[src/rtl/dcache_warmup_pkg.sv]
// Shared geometry, FSM state encoding and record layout for the dcache warmup sequencer.
package dcache_warmup_pkg;

  localparam int SETS        = 64;
  localparam int WAYS        = 4;
  localparam int TAG_BITS    = 22;
  localparam int BLOCK_BYTES = 64;
  localparam int ROW_BITS    = 64;
  localparam int BEATS       = BLOCK_BYTES * 8 / ROW_BITS;
  localparam int ROW_BYTES   = ROW_BITS / 8;

  localparam int SET_W       = $clog2(SETS);
  localparam int WAY_W       = $clog2(WAYS);
  localparam int BEAT_W      = $clog2(BEATS);
  localparam int BLOCK_BITS  = BLOCK_BYTES * 8;

  localparam int TAG_ROW_W   = WAYS * TAG_BITS;
  localparam int TAG_MASK_W  = WAYS;
  localparam int DATA_ROW_W  = WAYS * ROW_BITS;
  localparam int DATA_MASK_W = WAYS * ROW_BYTES;
  localparam int DATA_ADDR_W = SET_W + BEAT_W;

  typedef enum logic [2:0] {
    ST_IDLE,
    ST_CLEAR,
    ST_ACCEPT,
    ST_WRITE,
    ST_DONE
  } state_t;

  typedef struct packed {
    logic [SET_W-1:0]      set;
    logic [WAY_W-1:0]      way;
    logic [TAG_BITS-1:0]   tag;
    logic [BLOCK_BITS-1:0] data;
    logic                  last;
  } warmup_rec_t;

endpackage

[src/rtl/dcache_warmup_sequencer_if.sv]
// Record stream plus the RW0 ports of the dcache tag and data SRAMs.
interface dcache_warmup_sequencer_if;
  import dcache_warmup_pkg::*;

  // Record handshake: a record transfers on every rising clk edge where
  // rec_valid and rec_ready are both high; the source holds rec_* stable
  // while rec_valid is high and rec_ready is low.
  logic                    rec_valid;
  logic                    rec_ready;
  logic [SET_W-1:0]        rec_set;
  logic [WAY_W-1:0]        rec_way;
  logic [TAG_BITS-1:0]     rec_tag;
  logic [BLOCK_BITS-1:0]   rec_data;
  logic                    rec_last;

  logic                    tag_en;
  logic                    tag_wmode;
  logic [SET_W-1:0]        tag_addr;
  logic [TAG_ROW_W-1:0]    tag_wdata;
  logic [TAG_MASK_W-1:0]   tag_wmask;

  logic                    data_en;
  logic                    data_wmode;
  logic [DATA_ADDR_W-1:0]  data_addr;
  logic [DATA_ROW_W-1:0]   data_wdata;
  logic [DATA_MASK_W-1:0]  data_wmask;

  modport master (
    output rec_valid, rec_set, rec_way, rec_tag, rec_data, rec_last,
    input  rec_ready,
    input  tag_en, tag_wmode, tag_addr, tag_wdata, tag_wmask,
    input  data_en, data_wmode, data_addr, data_wdata, data_wmask
  );

  modport slave (
    input  rec_valid, rec_set, rec_way, rec_tag, rec_data, rec_last,
    output rec_ready,
    output tag_en, tag_wmode, tag_addr, tag_wdata, tag_wmask,
    output data_en, data_wmode, data_addr, data_wdata, data_wmask
  );

endinterface

[src/rtl/dcache_warmup_lane_pack.sv]
// Replicates a tag and one data beat into every way lane and builds the
// per-way write masks so only the selected way is actually written.
module dcache_warmup_lane_pack
  import dcache_warmup_pkg::*;
(
  input  logic [WAY_W-1:0]       way,
  input  logic [BEAT_W-1:0]      beat,
  input  logic [TAG_BITS-1:0]    tag,
  input  logic [BLOCK_BITS-1:0]  block,
  output logic [TAG_ROW_W-1:0]   tag_wdata,
  output logic [TAG_MASK_W-1:0]  tag_wmask,
  output logic [DATA_ROW_W-1:0]  data_wdata,
  output logic [DATA_MASK_W-1:0] data_wmask
);

  logic [ROW_BITS-1:0] beat_row;

  always_comb begin
    beat_row   = block[int'(beat) * ROW_BITS +: ROW_BITS];
    tag_wdata  = '0;
    data_wdata = '0;
    for (int w = 0; w < WAYS; w++) begin
      tag_wdata[w * TAG_BITS +: TAG_BITS]  = tag;
      data_wdata[w * ROW_BITS +: ROW_BITS] = beat_row;
    end
    tag_wmask  = TAG_MASK_W'(1) << way;
    data_wmask = {{(DATA_MASK_W - ROW_BYTES){1'b0}}, {ROW_BYTES{1'b1}}}
                 << (ROW_BYTES * int'(way));
  end

endmodule

[src/rtl/dcache_warmup_sequencer.sv]
// Replays warmup records as real RW0 writes into the dcache tag/data SRAMs,
// optionally clearing all tags first, while holding off the core's own accesses.
module dcache_warmup_sequencer
  import dcache_warmup_pkg::*;
#(
  parameter bit CLEAR_FIRST = 1'b1
)
(
  input  logic   clk,
  input  logic   rst_n,
  input  logic   start,
  output logic   busy,
  output logic   done,
  output logic   core_hold,
  output state_t dbg_state,
  dcache_warmup_sequencer_if.slave bus
);

  state_t             state;
  logic [SET_W-1:0]   set_cnt;
  logic [BEAT_W-1:0]  beat;
  warmup_rec_t        rec_q;

  logic [TAG_ROW_W-1:0]   pack_tag_wdata;
  logic [TAG_MASK_W-1:0]  pack_tag_wmask;
  logic [DATA_ROW_W-1:0]  pack_data_wdata;
  logic [DATA_MASK_W-1:0] pack_data_wmask;

  always_ff @(posedge clk or negedge rst_n) begin
    if (!rst_n) begin
      state   <= ST_IDLE;
      set_cnt <= '0;
      beat    <= '0;
      rec_q   <= '0;
    end else begin
      case (state)
        ST_IDLE: begin
          set_cnt <= '0;
          if (start) state <= CLEAR_FIRST ? ST_CLEAR : ST_ACCEPT;
        end
        ST_CLEAR: begin
          set_cnt <= set_cnt + 1'b1;
          if (set_cnt == SET_W'(SETS - 1)) state <= ST_ACCEPT;
        end
        ST_ACCEPT: begin
          if (bus.rec_valid) begin
            rec_q.set  <= bus.rec_set;
            rec_q.way  <= bus.rec_way;
            rec_q.tag  <= bus.rec_tag;
            rec_q.data <= bus.rec_data;
            rec_q.last <= bus.rec_last;
            beat       <= '0;
            state      <= ST_WRITE;
          end
        end
        ST_WRITE: begin
          beat <= beat + 1'b1;
          if (beat == BEAT_W'(BEATS - 1)) state <= rec_q.last ? ST_DONE : ST_ACCEPT;
        end
        ST_DONE:  state <= ST_IDLE;
        default:  state <= ST_IDLE;
      endcase
    end
  end

  dcache_warmup_lane_pack u_lane_pack (
    .way        (rec_q.way),
    .beat       (beat),
    .tag        (rec_q.tag),
    .block      (rec_q.data),
    .tag_wdata  (pack_tag_wdata),
    .tag_wmask  (pack_tag_wmask),
    .data_wdata (pack_data_wdata),
    .data_wmask (pack_data_wmask)
  );

  // Array ports depend only on flops, so rec_* never reaches the SRAMs
  // combinationally; outside CLEAR/WRITE every port field is driven to zero.
  logic                   tag_en_d;
  logic [SET_W-1:0]       tag_addr_d;
  logic [TAG_ROW_W-1:0]   tag_wdata_d;
  logic [TAG_MASK_W-1:0]  tag_wmask_d;
  logic                   data_en_d;
  logic [DATA_ADDR_W-1:0] data_addr_d;
  logic [DATA_ROW_W-1:0]  data_wdata_d;
  logic [DATA_MASK_W-1:0] data_wmask_d;

  always_comb begin
    tag_en_d     = 1'b0;
    tag_addr_d   = '0;
    tag_wdata_d  = '0;
    tag_wmask_d  = '0;
    data_en_d    = 1'b0;
    data_addr_d  = '0;
    data_wdata_d = '0;
    data_wmask_d = '0;
    case (state)
      ST_CLEAR: begin
        tag_en_d    = 1'b1;
        tag_addr_d  = set_cnt;
        tag_wmask_d = '1;
      end
      ST_WRITE: begin
        data_en_d    = 1'b1;
        data_addr_d  = {rec_q.set, beat};
        data_wdata_d = pack_data_wdata;
        data_wmask_d = pack_data_wmask;
        if (beat == '0) begin
          tag_en_d    = 1'b1;
          tag_addr_d  = rec_q.set;
          tag_wdata_d = pack_tag_wdata;
          tag_wmask_d = pack_tag_wmask;
        end
      end
      default: ;
    endcase
  end

  assign bus.tag_en     = tag_en_d;
  assign bus.tag_wmode  = tag_en_d;
  assign bus.tag_addr   = tag_addr_d;
  assign bus.tag_wdata  = tag_wdata_d;
  assign bus.tag_wmask  = tag_wmask_d;
  assign bus.data_en    = data_en_d;
  assign bus.data_wmode = data_en_d;
  assign bus.data_addr  = data_addr_d;
  assign bus.data_wdata = data_wdata_d;
  assign bus.data_wmask = data_wmask_d;

  assign bus.rec_ready = (state == ST_ACCEPT);
  assign busy          = (state != ST_IDLE);
  assign core_hold     = (state != ST_IDLE);
  assign done          = (state == ST_DONE);
  assign dbg_state     = state;

endmodule

[src/flat_wrapper.sv]
// flat-port wrapper written by rule: the top's interface ports become plain ports
module dcache_warmup_sequencer_flat import dcache_warmup_pkg::*;
#(
  parameter bit CLEAR_FIRST = 1'b1
)
  (clk, rst_n, start, busy, done, core_hold, dbg_state, bus_rec_valid, bus_rec_set, bus_rec_way, bus_rec_tag, bus_rec_data, bus_rec_last, bus_rec_ready, bus_tag_en, bus_tag_wmode, bus_tag_addr, bus_tag_wdata, bus_tag_wmask, bus_data_en, bus_data_wmode, bus_data_addr, bus_data_wdata, bus_data_wmask);
  dcache_warmup_sequencer_if bus_i ();
  input  logic clk;
  input  logic rst_n;
  input  logic start;
  output logic busy;
  output logic done;
  output logic core_hold;
  output state_t dbg_state;
  input wire logic [$bits(bus_i.rec_valid)-1:0] bus_rec_valid;
  input wire logic [$bits(bus_i.rec_set)-1:0] bus_rec_set;
  input wire logic [$bits(bus_i.rec_way)-1:0] bus_rec_way;
  input wire logic [$bits(bus_i.rec_tag)-1:0] bus_rec_tag;
  input wire logic [$bits(bus_i.rec_data)-1:0] bus_rec_data;
  input wire logic [$bits(bus_i.rec_last)-1:0] bus_rec_last;
  output wire logic [$bits(bus_i.rec_ready)-1:0] bus_rec_ready;
  output wire logic [$bits(bus_i.tag_en)-1:0] bus_tag_en;
  output wire logic [$bits(bus_i.tag_wmode)-1:0] bus_tag_wmode;
  output wire logic [$bits(bus_i.tag_addr)-1:0] bus_tag_addr;
  output wire logic [$bits(bus_i.tag_wdata)-1:0] bus_tag_wdata;
  output wire logic [$bits(bus_i.tag_wmask)-1:0] bus_tag_wmask;
  output wire logic [$bits(bus_i.data_en)-1:0] bus_data_en;
  output wire logic [$bits(bus_i.data_wmode)-1:0] bus_data_wmode;
  output wire logic [$bits(bus_i.data_addr)-1:0] bus_data_addr;
  output wire logic [$bits(bus_i.data_wdata)-1:0] bus_data_wdata;
  output wire logic [$bits(bus_i.data_wmask)-1:0] bus_data_wmask;
  assign bus_i.rec_valid = bus_rec_valid;
  assign bus_i.rec_set = bus_rec_set;
  assign bus_i.rec_way = bus_rec_way;
  assign bus_i.rec_tag = bus_rec_tag;
  assign bus_i.rec_data = bus_rec_data;
  assign bus_i.rec_last = bus_rec_last;
  assign bus_rec_ready = bus_i.rec_ready;
  assign bus_tag_en = bus_i.tag_en;
  assign bus_tag_wmode = bus_i.tag_wmode;
  assign bus_tag_addr = bus_i.tag_addr;
  assign bus_tag_wdata = bus_i.tag_wdata;
  assign bus_tag_wmask = bus_i.tag_wmask;
  assign bus_data_en = bus_i.data_en;
  assign bus_data_wmode = bus_i.data_wmode;
  assign bus_data_addr = bus_i.data_addr;
  assign bus_data_wdata = bus_i.data_wdata;
  assign bus_data_wmask = bus_i.data_wmask;
  dcache_warmup_sequencer #(.CLEAR_FIRST(CLEAR_FIRST)) u_core (.clk(clk), .rst_n(rst_n), .start(start), .busy(busy), .done(done), .core_hold(core_hold), .dbg_state(dbg_state), .bus(bus_i));
endmodule
[config.mk]
export PLATFORM = asap7
export DESIGN_NAME = dcache_warmup_sequencer_flat
export DESIGN_NICKNAME = d
export VERILOG_FILES = /design/src/rtl/dcache_warmup_pkg.sv /design/src/rtl/dcache_warmup_sequencer_if.sv /design/src/rtl/dcache_warmup_lane_pack.sv /design/src/rtl/dcache_warmup_sequencer.sv /design/src/flat_wrapper.sv
export SDC_FILE = /design/constraint.sdc
export NUM_CORES = 1
export LEC_CHECK = 0
export ABC_CLOCK_PERIOD_IN_PS = 220
export BUFFER_PORTS_ARGS = -buffer_cell BUFx2_ASAP7_75t_R
export CORE_ASPECT_RATIO = 0.7
export CORE_MARGIN = 2
export CORE_UTILIZATION = 54
export CORNER = BC
export CTS_CLUSTER_SIZE = 25
export DETAILED_ROUTE_END_ITERATION = 8
export PLACE_DENSITY = 0.82
export SLEW_MARGIN = 10
export SYNTH_ARGS = -nofsm -noshare
export SYNTH_HDL_FRONTEND = slang
export SYNTH_SLANG_ARGS = --single-unit
[constraint.sdc]
# times in ps, capacitances in fF
create_clock -name clk -period 220 [get_ports clk]
set_clock_uncertainty 10 [all_clocks]
set_input_delay 11 -clock clk [delete_from_list [all_inputs] [get_ports clk]]
set_output_delay 11 -clock clk [all_outputs]
set_load 5 [all_outputs]
# Word-level counts from Yosys, hierarchy flattened
# Index checks and enable logic that the tools add are counted.
[word_totals] inputBits=547 wordCells=52 reg_bits=555 out_inout_bits=406
[classes] addsub=2 mux=21 n_eq_ne=10 shift=3 n_reduce_logical=8
[ops] operator="$shiftx A512 B10 Y64" count=1
[ops] operator="$mux W256" count=1
[ops] operator="$mux W88" count=2
[ops] operator="$mux W32" count=1
[ops] operator="$shl A8 B5 Y32 const A" count=1
[ops] operator="$pmux W6 S2" count=2
[ops] operator="$mux W3" count=6
[ops] operator="$pmux W3 S4" count=1
[ops] operator="$mux W9" count=1
[ops] operator="$pmux W4 S2" count=1
[ops] operator="$add A6 B1 Y6 const B" count=1
[ops] operator="$eq A3 B2 Y1 const B" count=2
[ops] operator="$eq A3 B3 Y1 const B" count=2
[ops] operator="$eq A6 B6 Y1 const B" count=1
[ops] operator="$logic_not A3 Y1" count=2
[ops] operator="$mux W6" count=1
[ops] operator="$pmux W3 S2" count=1
[ops] operator="$mux W4" count=1
[ops] operator="$ne A2 B1 Y1 const B" count=2
[ops] operator="$ne A2 B2 Y1 const B" count=2
[ops] operator="$reduce_and A2 Y1" count=2
[ops] operator="$reduce_and A4 Y1" count=1
[ops] operator="$reduce_bool A2 Y1" count=2
[ops] operator="$shl A1 B2 Y4 const A" count=1
[ops] operator="5 further kinds" count=6

# Logic depth before layout (Yosys ltp)
[logic_depth] depth_word=3 mapped_depth=9 mapped_depth_nobuf=5

# Cells and area by module
# From an unflattened synthesis, not the netlist that was laid out.
[unflattened] cells_unflattened=3934 area_unflattened_um2=498.942
[modules_own_cells] module="dcache_warmup_sequencer" n_inst=1 seq_area_each_um2=210.389 cells_each=2825 area_each_um2=396.357
[modules_own_cells] module="dcache_warmup_lane_pack" n_inst=1 seq_area_each_um2=0.000 cells_each=1109 area_each_um2=102.585

# Worst setup path after synthesis
# OpenSTA, ideal clock, no wires.
[synth_timing] kind="reg-to-output" from="register u_core.state[2] (netlist: u_core.dbg_state[2])" to="output bus_data_wdata[122]" path_stages_with_launch=10 n_path_buf=5 required_ps=199.0 t_arrival_ps=221.2 setup_slack_ps=-22.2 cell_sequence="DFFASRHQNx1 > BUFx4f > INVx4 > OR3x1 > BUFx6f > INVx4 > BUFx4f > BUFx3 > AND3x1 > BUFx2"
[synth_via] elab_chain_cells=2
[synth_rtl] element="from (decl)" line_no="dcache_warmup_sequencer.sv:19" source="state_t state;"
[synth_rtl] element="from (signal assigned)" line_no="dcache_warmup_sequencer.sv:39" source="if (start) state <= CLEAR_FIRST ? ST_CLEAR : ST_ACCEPT;"
[synth_rtl] element="from (signal assigned)" line_no="dcache_warmup_sequencer.sv:58" source="if (beat == BEAT_W'(BEATS - 1)) state <= rec_q.last ? ST_DONE : ST_ACCEPT;"
[synth_rtl] element="$eq A3 B2 Y1" line_no="dcache_warmup_sequencer.sv:97" source="case (state)"
[synth_rtl] element="$mux W256" line_no="dcache_warmup_sequencer.sv:97"
[synth_rtl] element="to (decl)" line_no="flat_wrapper.sv:30" source="output wire logic [$bits(bus_i.data_wdata)-1:0] bus_data_wdata;"
# No other way between the ends.

# Final worst setup path
[layout_timing] from="register u_core.beat[1]" to="output bus_data_wdata[93]"
[layout_via] elab_chain_cells=2
[layout_rtl] element="from (decl)" line_no="dcache_warmup_sequencer.sv:21" source="logic [BEAT_W-1:0] beat;"
[layout_rtl] element="from (signal assigned)" line_no="dcache_warmup_sequencer.sv:57" source="beat <= beat + 1'b1;"
[layout_rtl] element="$shiftx A512 B10 Y64" line_no="dcache_warmup_lane_pack.sv:19" source="beat_row = block[int'(beat) * ROW_BITS +: ROW_BITS];"
[layout_rtl] element="$mux W256" line_no="dcache_warmup_sequencer.sv:97"
# No other way between the ends.

==> summary.txt <==
Clock network
  – Clock Tree Buf Depth: 3
  – Root Driver: BUFx8
  – Clk slew on worst S/H paths: ~25 ps
  – CTS tree: done
  – CTS buffer count: 28
  – # clock sinks: approximately 560
  – H-tree Lvls: 1
  – Worst-skew pair later-pin latency: approximately 83 ps

Floorplanning
  – Core area: 800 µm²
  – Die W: ~38 µm
  – Die height: approximately 28 µm
  – Initial Util: 55.1%
  – Num rows: between 80 and 90
  – # IOs: roughly 950
  – Die area: between 1000 and 1500 µm²

Global routing
  – Largest net degree at the start of global routing: 80
  – Overflow after GRT: 0
  – GRT Util Overall: 19.0%
  – Vias in the first global route: between 30000 and 40000
  – First-pass GRT wire length: roughly 25000 µm

STA
  – Minimum clock period: about 350 ps
  – RSZ-0062 raised after global routing: yes
  – Worst Hold Slack: -48.5 ps
  – Slew headroom: -3.50%
  – Final setup viols: just under 900
  – Final WS setup: -125 ps
  – Final Hold Viols: 303
  – Fmax: slightly below 3 GHz
  – Period utilisation layout: 157%
  – Max Slew Vio Count: 32
  – Worst Tran Pin Value: roughly 330 ps

Setup path
  – Worst Setup Start Kind: flop
  – CP Data Arrival Time: approximately 320 ps
  – Crit end category: output pin
  – Setup Crit Path Kind: flop to output pin
  – Worst Reg-to-Reg Cells: 6
  – Critical path required time: about 200 ps
  – Maximum fanout along the worst path: 40

Finish
  – Fillers: approximately 1600
  – Fin area: a little over 700 µm²
  – Utilization after layout: between 80 and 90%
  – N_diodes: 0
  – Cell Count, Final, Fillers Out: about 6800
  – Layout Nets: 7103
  – Area delta synth->final: 60.0%
  – Layout cell share with drive strength beyond 1: between 50 and 60%

Detailed routing
  – M3 wire length: between 10000 and 15000 µm
  – WL M2: between 4000 and 5000 µm
  – DR vias: 55800
  – Total iterations of the first detailed-routing run: 5
  – Routed wire length: 24900 µm
  – Wire length per cell: 3.67 µm
  – Detailed Route Iter0 Violations: 2410
  – Post-route DRC: 0
  – ANT nets after route: 0
  – Via density: ~8.2
  – M4 WL post-DR: between 6000 and 7000 µm

Pwr
  – Worst IR Drop VDD: 0.0155 V
  – Pwr dens: approximately 45000 nW/µm²
  – Leakage dissipation: just under 400 nW

Logic synthesis
  – Register bit count reported by yosys: ~560
  – Netlist cell types: 31
  – Gate Count Post-Synth: 3241
  – Synthesized area: 441 µm²
  – Synth warn: 1
  – Mean area per synthesized cell: approximately 0.14 µm²
  – Register area share after synthesis: 47.7%

Flow run
  – Maxcap violations: 0

Placed design
  – # port buffers: roughly 950
  – Hpwl dp: roughly 12000 µm
  – GP Congestion: about 0.63
  – Placed cell areas: 526 µm²
  – Dpl cells: approximately 4600

Run status
  – Failing checks: hold timing, slew limit, setup timing
  – Status: finished, violations left

Min path
  – Cell count of the worst hold path: 4
  – HP Class: input pin to flop
==> flip-flops by register name (all words and copies together), names as in the netlist <==
register,count
u_core.rec_q,543
u_core.set_cnt,6
u_core.beat,3
u_core.dbg_state,3
==> path summary, 6_finish.rpt <==
kind | start | endpoint | slack [ps]
worst min-delay path | bus_rec_data[204] | u_core.rec_q[205]$_DFFE_PN0P_ | -49
worst min register to register | u_core.rec_q[0]$_DFFE_PN0P_ | u_core.dbg_state[2]$_DFFE_PN0P_ | 41
worst max register to register | u_core.dbg_state[2]$_DFFE_PN0P_ | u_core.rec_q[56]$_DFFE_PN0P_ | -55
worst max-delay path | u_core.beat[1]$_DFFE_PN0P_ | bus_data_wdata[93] | -125
max in group asynchronous | rst_n | u_core.rec_q[426]$_DFFE_PN0P_ | 36
min in group asynchronous | rst_n | u_core.rec_q[215]$_DFFE_PN0P_ | 1
==> worst max-delay path, stage by stage (launching register included) <==
cell,delay [ps]
DFFASRHQNx1,43
BUFx6f,20
BUFx12f,17
BUFx10,21
OA211x2,40
OR3x1,26
AND3x4,27
BUFx6f,18
==> cell families after synthesis <==
kind of cell           after synthesis  share of synthesized area (%)
AND/OR/NAND/NOR                   1054                           21.0
AO/OA/AOI/OAI                      834                           18.5
buffers and inverters              797                           12.8
flip-flops                         555                           47.7
other                                1                        0.00993
==> power by group <==
group | internal, W | leakage [nW] | total [W] | switching (W)
logic | 0.00904 | 309 | 0.0203 | 0.0113
registers | 0.00651 | 63.7 | 0.00857 | 0.00206
clock network | 0.00144 | 11.4 | 0.00293 | 0.00149
==> synthesized netlist by cell type <==
master,count,area share [%]
DFFASRHQNx1,555,48
AND4x1,1,0.023
AOI21x1,1,0.026
OR4x1,2,0.046
BUFx3,49,0.97
BUFx4f,67,1.8
NAND2x1,263,5.2
OR5x1,2,0.053
AO22x1,1,0.030
AO32x1,5,0.13
AO21x1,549,11
AOI22x1,1,0.033
OR2x2,1,0.020
AOI211x1,2,0.079
NOR2x1,573,11
NAND3x1,1,0.036
OAI22x1,6,0.20
NAND2x2,1,0.033
OAI21x1,6,0.16
OA211x2,259,6.9
INVx3,1,0.017
AND2x2,7,0.14
BUFx12f,7,0.42
OR3x1,133,2.6
OA21x2,4,0.093
BUFx6f,13,0.43
TIEHIx1,1,0.0099
AND3x1,70,1.4
INVx4,2,0.040
BUFx2,391,6.5
INVx1,267,2.7
==> final cells by class <==
type                       instances  area, µm²  share of cell area, %
clock buffer                      43       11.1                   1.57
clock inverter                     9      0.729                  0.103
inverter                         270       12.0                   1.70
multi-input combinational       1888        182                   25.8
sequential                       555        210                   29.8
tap                              218       6.36                  0.902
tie                              555       24.3                   3.44
timing repair buffer            3258        259                   36.7
==> metrics by stage <==
step | hold slack (ps) | setup WS (ps) | total power, W | setup TNS, ps
4_1_cts | -66.9 | -108 | 0.0287 | -39497
3_3_place_gp | 11.0 | -27.4 | 0.0248 | -4360
6_report | -48.5 | -125 | 0.0318 | -48757
3_5_place_dp | 10.6 | -24.4 | 0.0249 | -4423
2_1_floorplan | -15.9 | -5.84 | 0.0222 | -746
5_1_grt | -47.9 | -127 | 0.0319 | -50029
==> what timing repair did <==
action,4_1_cts,5_1_grt
resized for setup,209,218
hold endpoints to repair,1025,549
hold buffers,941,1133
gates cloned,8,10
setup endpoints to repair,643,846
pin swaps,23,15
setup buffers,6,15
==> cell usage in the layout (no fill, tap or decap), types with 2 or more instances in the layout <==
cell / n
AND2x2: 7
AND3x1: 5
AND3x2: 18
AND3x4: 47
AO21x1: 548
AO32x1: 5
AOI211x1: 2
BUFx12: 5
BUFx12f: 23
BUFx16f: 28
BUFx2: 2856
BUFx24: 3
BUFx3: 200
BUFx4: 5
BUFx4f: 23
BUFx6f: 149
BUFx8: 8
DFFASRHQNx1: 555
INVx1: 265
INVx2: 2
INVx3: 7
INVx4: 3
INVx5: 2
NAND2x1: 262
NAND2x2: 2
NOR2x1: 551
NOR2x2: 22
OA211x2: 259
OA21x2: 4
OAI21x1: 6
OAI22x1: 6
OR3x1: 99
OR3x2: 34
OR4x1: 2
OR5x1: 2
TIEHIx1: 555
==> layer usage <==
layer	vias up	track usage (%)	share of wire (%)
M2	26400	40.1	20
M1	16300	-	-
M4	2454	12.0	25
M6	36	0.265	0.91
M7	-	0	0.27
M5	234	6.89	10
M3	10300	35.2	44
Note: power is estimated with default switching activity, not from simulation.
